==> config.mk <==
export PLATFORM = ihp-sg13g2
export DESIGN_NAME = fwd_scoreboard_flat
export DESIGN_NICKNAME = d
export VERILOG_FILES = /design/src/rtl/fwd_scoreboard_if.sv /design/src/rtl/fwd_scoreboard.sv /design/src/flat_wrapper.sv
export SDC_FILE = /design/constraint.sdc
export NUM_CORES = 1
export LEC_CHECK = 0
export ABC_AREA = 0
export BUFFER_PORTS_ARGS = -buffer_cell sg13g2_buf_2
export CORE_MARGIN = 20
export CORE_UTILIZATION = 40
export DETAILED_ROUTE_END_ITERATION = 6
export GPL_TIMING_DRIVEN = 0
export PLACE_DENSITY = 0.59
export SYNTH_ARGS = -nofsm -noshare
export SYNTH_HDL_FRONTEND = slang
export SYNTH_SLANG_ARGS = --single-unit
==> constraint.sdc <==
create_clock -name clk -period 1.5 [get_ports clk]
set_clock_uncertainty 0.1 [all_clocks]
set_input_delay 0.075 -clock clk [delete_from_list [all_inputs] [get_ports clk]]
set_output_delay 0.075 -clock clk [all_outputs]
set_load 0.005 [all_outputs]
==> src/rtl/fwd_scoreboard_if.sv <==
// Decode-side bundle for fwd_scoreboard.
// The decoder (master) presents the ID-stage instruction, already collapsed to
// sources / destination / write-enable / load flag, plus the pipeline flush.
// The scoreboard (slave) answers with per-operand forward selects, the
// load-use stall and the saturating stall counter.
//   id_valid     decode slot holds a real instruction
//   id_src       NUM_SRC packed source register numbers
//   id_src_used  per-operand "actually read" flags
//   id_dst       resolved destination register
//   id_dst_we    instruction writes id_dst
//   id_is_load   result comes from memory
//   flush        kill in-flight entries and the decode instruction
//   fwd_sel      per operand: 0 = register file, k = forward from stage k
//   stall        hold PC/IF/ID, bubble into EX
//   stall_count  saturating count of stall cycles
interface fwd_scoreboard_if #(
  parameter int REG_AW  = 5,
  parameter int NUM_SRC = 2,
  parameter int SELW    = 2,
  parameter int CNT_W   = 16
);
  logic                      id_valid;
  logic [NUM_SRC*REG_AW-1:0] id_src;
  logic [NUM_SRC-1:0]        id_src_used;
  logic [REG_AW-1:0]         id_dst;
  logic                      id_dst_we;
  logic                      id_is_load;
  logic                      flush;
  logic [NUM_SRC*SELW-1:0]   fwd_sel;
  logic                      stall;
  logic [CNT_W-1:0]          stall_count;

  modport master (
    output id_valid, id_src, id_src_used, id_dst, id_dst_we, id_is_load, flush,
    input  fwd_sel, stall, stall_count
  );

  modport slave (
    input  id_valid, id_src, id_src_used, id_dst, id_dst_we, id_is_load, flush,
    output fwd_sel, stall, stall_count
  );
endinterface

==> src/rtl/fwd_scoreboard.sv <==
// Forwarding scoreboard beside the ID stage.
// Tracks the destination of each instruction in the DEPTH stages after decode
// (stage 1 = EX ... stage DEPTH), and for every decode source operand picks the
// youngest in-flight producer. A producer that is too young to have its result
// (loads before LOAD_READY, ALU ops before ALU_READY) raises a stall, which
// suppresses insertion of the decode instruction so a bubble enters stage 1.
// Ports:
//   clk  rising-edge clock
//   rst  synchronous active-high reset, priority over everything
//   sb   fwd_scoreboard_if.slave (decode inputs, forward/stall outputs)
module fwd_scoreboard #(
  parameter int REG_AW     = 5,
  parameter int NUM_SRC    = 2,
  parameter int DEPTH      = 3,
  parameter int ALU_READY  = 1,
  parameter int LOAD_READY = 2,
  parameter int SELW       = $clog2(DEPTH + 1),
  parameter int CNT_W      = 16
) (
  input  logic           clk,
  input  logic           rst,
  fwd_scoreboard_if.slave sb
);

  logic [DEPTH:1]    v_q;
  logic [DEPTH:1]    ld_q;
  logic [REG_AW-1:0] dst_q [1:DEPTH];
  logic [CNT_W-1:0]  cnt_q, cnt_d;

  logic [NUM_SRC*SELW-1:0] sel_raw;
  logic [NUM_SRC-1:0]      not_ready;
  logic                    stall;
  logic                    v1_d;

  // Scan oldest to youngest so the youngest match is the one left standing.
  always_comb begin
    sel_raw   = '0;
    not_ready = '0;
    for (int i = 0; i < NUM_SRC; i++) begin
      for (int k = DEPTH; k >= 1; k--) begin
        if (v_q[k] && sb.id_src_used[i] &&
            (dst_q[k] == sb.id_src[i*REG_AW +: REG_AW]) &&
            (sb.id_src[i*REG_AW +: REG_AW] != '0)) begin
          sel_raw[i*SELW +: SELW] = SELW'(k);
          not_ready[i]            = ld_q[k] ? (k < LOAD_READY) : (k < ALU_READY);
        end
      end
    end
  end

  assign stall = sb.id_valid & ~sb.flush & (|not_ready);
  assign v1_d  = sb.id_valid & sb.id_dst_we & (sb.id_dst != '0) & ~stall;
  assign cnt_d = (stall && !(&cnt_q)) ? cnt_q + CNT_W'(1) : cnt_q;

  assign sb.fwd_sel     = stall ? '0 : sel_raw;
  assign sb.stall       = stall;
  assign sb.stall_count = cnt_q;

  // Payload fields only matter while the matching valid bit is set, so they
  // shift freely and carry no reset.
  always_ff @(posedge clk) begin
    for (int k = DEPTH; k >= 2; k--) begin
      dst_q[k] <= dst_q[k-1];
      ld_q[k]  <= ld_q[k-1];
    end
    dst_q[1] <= sb.id_dst;
    ld_q[1]  <= sb.id_is_load;

    if (rst) begin
      v_q   <= '0;
      cnt_q <= '0;
    end else begin
      cnt_q <= cnt_d;
      if (sb.flush) begin
        v_q <= '0;
      end else begin
        for (int k = DEPTH; k >= 2; k--) v_q[k] <= v_q[k-1];
        v_q[1] <= v1_d;
      end
    end
  end

endmodule

==> src/flat_wrapper.sv <==
// flat-port wrapper written by rule: the top's interface ports become plain ports
module fwd_scoreboard_flat 
#(
  parameter int REG_AW     = 5,
  parameter int NUM_SRC    = 2,
  parameter int DEPTH      = 3,
  parameter int ALU_READY  = 1,
  parameter int LOAD_READY = 2,
  parameter int SELW       = $clog2(DEPTH + 1),
  parameter int CNT_W      = 16
)
  (clk, rst, sb_id_valid, sb_id_src, sb_id_src_used, sb_id_dst, sb_id_dst_we, sb_id_is_load, sb_flush, sb_fwd_sel, sb_stall, sb_stall_count);
  fwd_scoreboard_if #(.REG_AW(REG_AW), .NUM_SRC(NUM_SRC), .SELW(SELW), .CNT_W(CNT_W)) sb_i ();
  input  logic clk;
  input  logic rst;
  input wire logic [$bits(sb_i.id_valid)-1:0] sb_id_valid;
  input wire logic [$bits(sb_i.id_src)-1:0] sb_id_src;
  input wire logic [$bits(sb_i.id_src_used)-1:0] sb_id_src_used;
  input wire logic [$bits(sb_i.id_dst)-1:0] sb_id_dst;
  input wire logic [$bits(sb_i.id_dst_we)-1:0] sb_id_dst_we;
  input wire logic [$bits(sb_i.id_is_load)-1:0] sb_id_is_load;
  input wire logic [$bits(sb_i.flush)-1:0] sb_flush;
  output wire logic [$bits(sb_i.fwd_sel)-1:0] sb_fwd_sel;
  output wire logic [$bits(sb_i.stall)-1:0] sb_stall;
  output wire logic [$bits(sb_i.stall_count)-1:0] sb_stall_count;
  assign sb_i.id_valid = sb_id_valid;
  assign sb_i.id_src = sb_id_src;
  assign sb_i.id_src_used = sb_id_src_used;
  assign sb_i.id_dst = sb_id_dst;
  assign sb_i.id_dst_we = sb_id_dst_we;
  assign sb_i.id_is_load = sb_id_is_load;
  assign sb_i.flush = sb_flush;
  assign sb_fwd_sel = sb_i.fwd_sel;
  assign sb_stall = sb_i.stall;
  assign sb_stall_count = sb_i.stall_count;
  fwd_scoreboard #(.REG_AW(REG_AW), .NUM_SRC(NUM_SRC), .DEPTH(DEPTH), .ALU_READY(ALU_READY), .LOAD_READY(LOAD_READY), .SELW(SELW), .CNT_W(CNT_W)) u_core (.clk(clk), .rst(rst), .sb(sb_i));
endmodule
==> results of run 1 <==
-- state kept, by name, summed over array words and instances (netlist names) --
name / cells
u_core.sb.stall_count: 16
u_core.dst_q: 15
u_core.v_q: 3
u_core.ld_q: 1
-- cell usage after synthesis --
master,number,area share (%)
or4_1,2,0.80
or2_1,3,0.75
mux2_1,12,6.0
a221oi_1,3,1.2
buf_2,1,0.25
nor2_2,1,0.30
nand3b_1,2,0.70
nand4_1,3,0.90
o21ai_1,6,1.5
a21o_1,1,0.35
nand2_1,10,2.0
buf_8,2,1.3
inv_1,11,1.7
nor4_1,16,4.8
and4_1,4,1.6
and2_1,3,0.75
buf_1,3,0.60
xnor2_1,4,1.6
nor4_2,4,2.4
dfrbpq_1,35,47
a21oi_1,7,1.8
a22oi_1,1,0.30
or3_1,5,1.8
buf_4,2,0.80
tiehi,1,0.20
xor2_1,24,9.6
nor2b_1,11,2.8
nand3_1,3,0.75
nor2_1,19,3.8
nor3_1,3,0.75
nand2b_1,2,0.50
-- logic make-up (layout without fill, tap and decap cells) --
group / count (synthesis) / after routing / share of synthesized area, %
xor+xnor: 28 / 28 / 11.2
mux: 12 / 12 / 6.02
buf+inv: 19 / 106 / 4.62
compound gates: 18 / 18 / 5.12
simple gates: 91 / 91 / 25.4
flops: 35 / 35 / 47.4
other cells: 1 / 35 / 0.201
-- through the flow --
stage               area [µm²]  total power (W)  cells  TNS, ns
floorplan                 3860          0.00135    238        0
global placement          4240          0.00140    280  -0.0323
detailed placement        4290          0.00140    287    -3.99
CTS                       4900          0.00188    327   -0.960
global route              4900          0.00193    325    -1.91
finish                    4900          0.00187    325   -0.235
-- final timing paths --
kind                         startpoint                                    end  slack (ns)
max          u_core.dst_q[0][6]$_DFF_P_                          sb_fwd_sel[3]       -0.04
min                                 rst  u_core.sb.stall_count[8]$_SDFFE_PP0P_        0.02
max reg2reg  u_core.dst_q[0][6]$_DFF_P_  u_core.sb.stall_count[4]$_SDFFE_PP0P_       -0.04
min reg2reg  u_core.dst_q[0][5]$_DFF_P_            u_core.dst_q[0][10]$_DFF_P_        0.13
-- layout make-up --
class                      count  area [µm²]  area share [%]
multi-input combinational    149        1800            36.8
tie                           35         254            5.18
timing repair buffer          73         773            15.8
inverter                      11        59.9            1.22
clock buffer                   9         131            2.67
buffer                         8         129            2.63
clock inverter                 5        27.2           0.555
sequential                    35        1720            35.2
-- power breakdown --
part,internal (W),total [W],switching (W)
Sequential,0.00127,0.00128,0.0000125
Clock,0.000230,0.000457,0.000227
Combinational,0.0000662,0.000132,0.0000663
Total,0.00156,0.00187,0.000306
-- critical path, stage by stage, from the launching register on --
cell	delay, ns
dfrbpq_1	0.21
xor2_1	0.12
nor4_2	0.16
a22oi_1	0.11
buf_4	0.11
buf_16	0.08
buf_16	0.07
nor2_2	0.13
nor2_1	0.07
buf_2	0.08
-- layer usage --
layer	vias to the layer above	track usage [%]	wire, µm
Metal1	950	-	-
Metal2	723	14.2	3830
Metal3	17	10.0	3480
Metal4	0	0	32
Metal5	-	0	0
-- what timing repair did --
action / CTS / global route
endpoints found under the hold margin: 9 / 0
pin swaps: 12 / 8
setup endpoints to repair: 21 / 21
hold buffers: 9 / 0
gates resized for setup: 21 / 8
setup buffers: 19 / 1
==> flow_summary.json, run 1 <==
{
  "first_pass_iters": 4,
  "fillers": 475,
  "drt_iter0_markers": 68,
  "grt_pass1_wl_um": 11700,
  "fp.dieH_um": 135,
  "wl_um": 7340,
  "num-nets-final": 345,
  "tap_cells": 0,
  "route.detailed.wl_per_inst_um": 22.6,
  "drv_fanout": 0,
  "fin_ws_ns": -0.0444,
  "grt_pass1_vias": 1800,
  "ys_seq_elements": 35,
  "violations": "negative setup slack",
  "die_width_um": 135,
  "r2r_cells": 10,
  "finalCriticalPeriod_ns": 1.54,
  "setup_viol": 8,
  "place_hpwl_um": 5710,
  "yosysSeqAreaShare_pct": 47.4,
  "layout_commonest_cell": "buf_2",
  "clock_latency_ns": 0.23,
  "die_area_um2": 18200,
  "crit_arrival_ns": 1.37,
  "fin_util_pct": 57.1,
  "syn_area_per_cell_um2": 17.7,
  "gp_congestion": 0.507,
  "grtUsageTotal_pct": 5.93,
  "path_class": "flip-flop to primary output",
  "synth_cell_types": 31,
  "p_leak_nw": 255,
  "fin_crit_sh_pct": 103,
  "core_um2": 8580,
  "relSlewSlack_pct": 90.7,
  "critPathLaunchType": "flip-flop",
  "rsz0062_at_grt": "yes",
  "min_path_cells": 3,
  "cp_max_fo": 6,
  "cap_violations": 0,
  "slew_violations": 0,
  "via_per_inst": 5.20,
  "num_vias": 1690,
  "cts_sinks": 35,
  "cts_buffers": 9,
  "whs_ns": 0.0249,
  "layout_common_cells": "44 x buf_2, 35 x tiehi, 30 x dfrbpq_1, 24 x xor2_1, 21 x buf_1",
  "ir_drop_uv": 2010,
  "grt_max_degree": 9,
  "finalHoldViolCount": 0,
  "row_count": 24,
  "overflow": 0,
  "root_buffer": "buf_4",
  "num_antenna_cells": 0,
  "required_ns": 1.32,
  "top_level_ports": 44,
  "end_kind": "primary output",
  "cts_tree": "built",
  "area_delta_synth_final_pct": 35.5,
  "clock_path_buffers": 2,
  "power.density_nw_per_um2": 382,
  "ant_nets": 0,
  "synth_cells": 204,
  "synth_area_um2": 3620,
  "layout-drive-gt1-share_pct": 24.6,
  "port_buffers": 42,
  "yosys_warnings": 2,
  "htree_levels": 3,
  "pre_cts_ws_ns": -0.339,
  "drc": 0,
  "path_clk_slew_ns": 0.04,
  "start_util_pct": 42.2,
  "min_path_type": "primary input to flip-flop",
  "status": "finished, violations left",
  "max_freq_ghz": 0.648,
  "antenna_found_initial": 0,
  "worst_pin_slew_ns": 0.233
}
No activity file was read; power rests on OpenSTA's default activity.
==> run 2: changes to the inputs <==
==> constraint.sdc (replaced) <==
create_clock -name clk -period 1.5 [get_ports clk]
set_clock_uncertainty 0.1 [all_clocks]
set_input_delay 0.3 -clock clk [delete_from_list [all_inputs] [get_ports clk]]
set_output_delay 0.3 -clock clk [all_outputs]
set_load 0.005 [all_outputs]
==> run 2 against run 1 <==
Against the previous run: the run still ends with negative setup slack unresolved; setup slack worse by 0.31 ns; combinational power down 7%; routed wire length decreased by 0.30%; final cell count decreased by 1.5%; non-clock buffer count decreased by 5; sequential power hardly changed; flip-flop and latch count unchanged; maximum frequency is 17% lower; first-iteration DRC count down 19%; die area did not move; global-route usage decreased by 0.085 points; cell area is 0.30% higher; critical endpoint unchanged; largest cell class unchanged.
==> flow_summary.json, run 2 (synthesis results as in run 1) <==
{
  "setup_viol": 18,
  "p_total_w": 0.00186,
  "slowest_delay_ns": 0.21,
  "r2r_cells": 11,
  "multi_input_area_um2": 1830,
  "reg2reg_slack_ns": -0.12,
  "die_area_um2": 18200,
  "layout-drive-gt1-share_pct": 25.9,
  "required_ns": 1.10,
  "slew_violations": 0,
  "fin_ws_ns": -0.358,
  "htree_levels": 3,
  "port_buffers": 42,
  "rsz0062_at_grt": "yes",
  "via_per_inst": 5.24,
  "core_um2": 8580,
  "grtUsageTotal_pct": 5.85,
  "die_width_um": 135,
  "min_path_cells": 1,
  "tns_ns": -2.66,
  "wl_um": 7320,
  "antenna_found_initial": 0,
  "fin_crit_sh_pct": 124,
  "cp_max_fo": 6,
  "postCtsHoldBufs": 0,
  "critPathBufInv": 5,
  "fin_util_pct": 57.3,
  "cap_violations": 0,
  "ir_drop_uv": 2180,
  "final_cells": 320,
  "clock_path_buffers": 2,
  "min_path_type": "primary input to flip-flop",
  "violations": "negative setup slack",
  "finalCriticalPeriod_ns": 1.86,
  "metal3WireLength_um": 3510,
  "grt_pass1_vias": 1777,
  "top_level_ports": 44,
  "end_kind": "primary output",
  "critPathLaunchType": "flip-flop",
  "max_freq_ghz": 0.538,
  "grt_pass1_wl_um": 11500,
  "grt_max_degree": 9,
  "p_leak_nw": 255,
  "fp.dieH_um": 135,
  "gp_congestion": 0.507,
  "cpLargestDelayFamily": "buffers and inverters",
  "layout_common_cells": "44 x buf_2, 35 x tiehi, 32 x dfrbpq_1, 24 x xor2_1, 22 x buf_1",
  "fillers": 466,
  "start_util_pct": 42.2,
  "overflow": 0,
  "power.density_nw_per_um2": 378,
  "crit_arrival_ns": 1.46,
  "cts_tree": "built",
  "pre_cts_ws_ns": -0.789,
  "path_depth": 10,
  "path_class": "flip-flop to primary output",
  "seqCellArea_um2": 1720,
  "clock_latency_ns": 0.23,
  "num_vias": 1677,
  "row_count": 24,
  "tap_cells": 0,
  "cpMostUsedCell": "buf_16",
  "first_pass_iters": 4,
  "drv_fanout": 0,
  "relSlewSlack_pct": 91.6,
  "largest_reg_flops": 16,
  "route.detailed.wl_per_inst_um": 22.9,
  "slowest_stage": "a221oi_1",
  "dp.cells": 287,
  "root_buffer": "buf_4",
  "num-nets-final": 340,
  "ant_nets": 0,
  "critical_path.cell_chain": "or2_1 -> a221oi_1 -> a22oi_1 -> buf_4 -> buf_16 -> buf_16 -> buf_16 -> nor2_2 -> nor2_1 -> buf_2",
  "place_hpwl_um": 5710,
  "area_delta_synth_final_pct": 35.9,
  "drt_iter0_markers": 55,
  "status": "finished, violations left",
  "cts_sinks": 35,
  "dr_wl_metal4_um": 55,
  "cts_buffers": 9,
  "worst_pin_slew_ns": 0.211,
  "wl_metal2_um": 3760,
  "drc": 0,
  "num_antenna_cells": 0,
  "layout_commonest_cell": "buf_2",
  "path_clk_slew_ns": 0.04,
  "finalHoldViolCount": 0
}
run 2: where the power goes:
part	total, W	switching [W]	internal [W]
clock	0.000455	0.000225	0.000230
combinational	0.000123	0.0000668	0.0000560
sequential	0.00128	0.0000122	0.00127
total	0.00186	0.000304	0.00155
run 2: cell type report:
type | instances | share of cell area (%)
Buffer | 8 | 2.62
Tie cell | 35 | 5.17
Multi-Input combinational cell | 149 | 37.1
Clock inverter | 5 | 0.554
Inverter | 11 | 1.22
Sequential cell | 35 | 35.0
Clock buffer | 9 | 2.66
Timing Repair Buffer | 68 | 15.7
run 2: final timing paths:
check / from / endpoint
worst max register to register: u_core.dst_q[0][5]$_DFF_P_ / u_core.sb.stall_count[4]$_SDFFE_PP0P_
worst min register to register: u_core.dst_q[0][5]$_DFF_P_ / u_core.dst_q[0][10]$_DFF_P_
worst max-delay path: u_core.dst_q[0][5]$_DFF_P_ / sb_fwd_sel[3]
worst min-delay path: sb_id_is_load / u_core.ld_q[1]$_DFF_P_
run 2: per-stage QoR:
step	hold WS (ns)	area (µm²)
floorplan	0.117	3860
global placement	0.124	4240
detailed placement	0.122	4290
CTS	0.0506	4760
global route	0.0366	4920
finish	0.0639	4920
run 2: layer usage:
layer   GRT usage (%)  part of all wire (%)  vias to the layer above
Metal1              -                     -                      940
Metal2           13.7                    51                      724
Metal3           10.1                    48                       13
Metal4              0                  0.75                        0
Metal5              0                     0                        -
run 2: what timing repair did:
| item | CTS | global route |
|---|---|---|
| setup endpoints to repair | 21 | 21 |
| setup buffers | 19 | 4 |
| cloned | 0 | 0 |
| gates resized for setup | 22 | 15 |
| pin swaps | 10 | 12 |
| hold endpoints to repair | 0 | 0 |
==> run 3: changes to the inputs <==
--- a/config.mk
+++ b/config.mk
@@ -9,6 +9,7 @@
 export BUFFER_PORTS_ARGS = -buffer_cell sg13g2_buf_2
 export CORE_MARGIN = 20
 export CORE_UTILIZATION = 40
+export CTS_BUF_LIST = sg13g2_buf_8
 export DETAILED_ROUTE_END_ITERATION = 6
 export GPL_TIMING_DRIVEN = 0
 export PLACE_DENSITY = 0.59
==> run 3 against run 2 <==
Against the previous run: the flow still finishes with violations (negative setup slack); cell area up 4.7%; critical path depth up 2; global-route usage up 0.12 points; sequential power about the same; via count up 3.3%; non-clock buffer count up 16; combinational power up 7%; count of clock-buffer cells in the layout unchanged; worst hold slack better by 0.056 ns; critical endpoint unchanged.
==> flow_summary.json, run 3 (synthesis results as in run 1) <==
{
  "htree_levels": 3,
  "drc": 0,
  "path_class": "primary input to primary output",
  "largest_reg_flops": 16,
  "row_count": 24,
  "critPathBufInv": 7,
  "fin_ws_ns": -0.391,
  "rsz0062_at_grt": "yes",
  "cp-startpoint": "sb_id_src[0]",
  "path_clk_slew_ns": 0.03,
  "clock_path_buffers": 2,
  "grt_pass1_vias": 1823,
  "relSlewSlack_pct": 91.2,
  "core_um2": 8580,
  "root_buffer": "buf_8",
  "num-nets-final": 356,
  "grtUsageTotal_pct": 5.97,
  "finalHoldViolCount": 0,
  "tap_cells": 0,
  "r2r_start": "u_core.dst_q[0][5]$_DFF_P_",
  "overflow": 0,
  "cpMostUsedCell": "buf_16",
  "gp_congestion": 0.507,
  "wl_um": 7560,
  "port_buffers": 42,
  "dp.cells": 287,
  "finalCriticalPeriod_ns": 1.89,
  "postCtsHoldBufs": 0,
  "grt_max_degree": 9,
  "die_width_um": 135,
  "end_kind": "primary output",
  "route.detailed.wl_per_inst_um": 22.5,
  "fin_crit_sh_pct": 126,
  "cp_max_fo": 6,
  "p_leak_nw": 246,
  "layout_commonest_cell": "buf_2",
  "slowest_delay_ns": 0.22,
  "cts_buffers": 9,
  "clock_latency_ns": 0.17,
  "min_path_type": "primary input to flip-flop",
  "top_level_ports": 44,
  "cts_tree": "built",
  "layout-drive-gt1-share_pct": 24.7,
  "cts_sinks": 35,
  "layout_common_cells": "39 x buf_2, 38 x buf_1, 35 x tiehi, 33 x dfrbpq_1, 24 x xor2_1",
  "power.density_nw_per_um2": 414,
  "antenna_found_initial": 0,
  "slowest_stage": "a221oi_1",
  "first_pass_iters": 4,
  "num_antenna_cells": 0,
  "slew_violations": 0,
  "path_depth": 12,
  "status": "finished, violations left",
  "required_ns": 1.10,
  "crit_arrival_ns": 1.49,
  "max_freq_ghz": 0.529,
  "ant_nets": 0,
  "drv_fanout": 0,
  "fp.dieH_um": 135,
  "die_area_um2": 18200,
  "via_per_inst": 5.15,
  "critical_path.cell_chain": "buf_4 -> or2_1 -> a221oi_1 -> buf_1 -> a22oi_1 -> buf_4 -> buf_16 -> buf_16 -> buf_16 -> nor2_2 -> nor2_1 -> buf_2",
  "cpLargestDelayFamily": "buffers and inverters",
  "violations": "negative setup slack",
  "grt_pass1_wl_um": 11800,
  "setup_viol": 21,
  "critPathLaunchType": "primary input",
  "ir_drop_uv": 2940,
  "cap_violations": 0,
  "r2r_cells": 12,
  "drt_iter0_markers": 64,
  "start_util_pct": 42.2,
  "place_hpwl_um": 5710,
  "area_delta_synth_final_pct": 42.2,
  "whs_ns": 0.120,
  "reg2reg_slack_ns": -0.18,
  "min_from": "sb_id_is_load",
  "num_vias": 1732,
  "worst_pin_slew_ns": 0.220,
  "min_path_cells": 1,
  "final_cells": 336
}
[run 3: changes by cell type in the layout (fill, tap and decap cells not counted)]
cell      delta
buf_8        +9
buf_4        -4
dfrbpq_1     +1
dfrbpq_2     -1
a21oi_1      -1
buf_2        -5
buf_1       +16
a21oi_2      +1
[run 3: power breakdown]
part / total, W / switching, W / internal (W)
Sequential: 0.00129 / 0.0000125 / 0.00127
Clock: 0.000715 / 0.000265 / 0.000450
Combinational: 0.000131 / 0.0000684 / 0.0000624
Total: 0.00213 / 0.000346 / 0.00179
[run 3: what timing repair did]
item | in CTS | in global routing
pin swaps | 16 | 11
resized for setup | 29 | 13
setup buffers | 35 | 5
hold endpoints to repair | 0 | 0
endpoints found under the setup margin | 21 | 21
[run 3: final timing paths]
check,endpoint
worst max-delay path,sb_fwd_sel[3]
worst min-delay path,u_core.ld_q[1]$_DFF_P_
worst max register to register,u_core.sb.stall_count[4]$_SDFFE_PP0P_
worst min register to register,u_core.dst_q[0][10]$_DFF_P_
[run 3: per-stage QoR]
stage | instance area [µm²] | power [W] | setup slack [ns] | TNS, ns | utilization (%)
after floorplan | 3860 | 0.00135 | 0.00559 | 0 | -
after global placement | 4240 | 0.00140 | -0.415 | -3.15 | 49.5
after detailed placement | 4290 | 0.00140 | -0.789 | -8.68 | 50.1
after CTS | 4980 | 0.00214 | -0.289 | -1.98 | 58.1
after global routing | 5140 | 0.00220 | -0.494 | -5.80 | 60.0
final | 5140 | 0.00213 | -0.391 | -4.12 | 60.0
[run 3: per-layer routing]
| layer | vias to the layer above | wire length (µm) | global-route usage [%] |
|---|---|---|---|
| Metal4 | 0 | 65 | 0 |
| Metal1 | 970 | - | - |
| Metal5 | - | 0 | 0 |
| Metal2 | 739 | 3990 | 14.5 |
| Metal3 | 23 | 3510 | 9.92 |
[run 3: cell type report]
type / instances / area, µm²
Clock inverter: 5 / 27.2
Fill cell: 453 / 3430
Multi-Input combinational cell: 149 / 1830
Tie cell: 35 / 254
Clock buffer: 9 / 212
Buffer: 8 / 129
Sequential cell: 35 / 1720
Timing Repair Buffer: 84 / 913
Inverter: 11 / 59.9
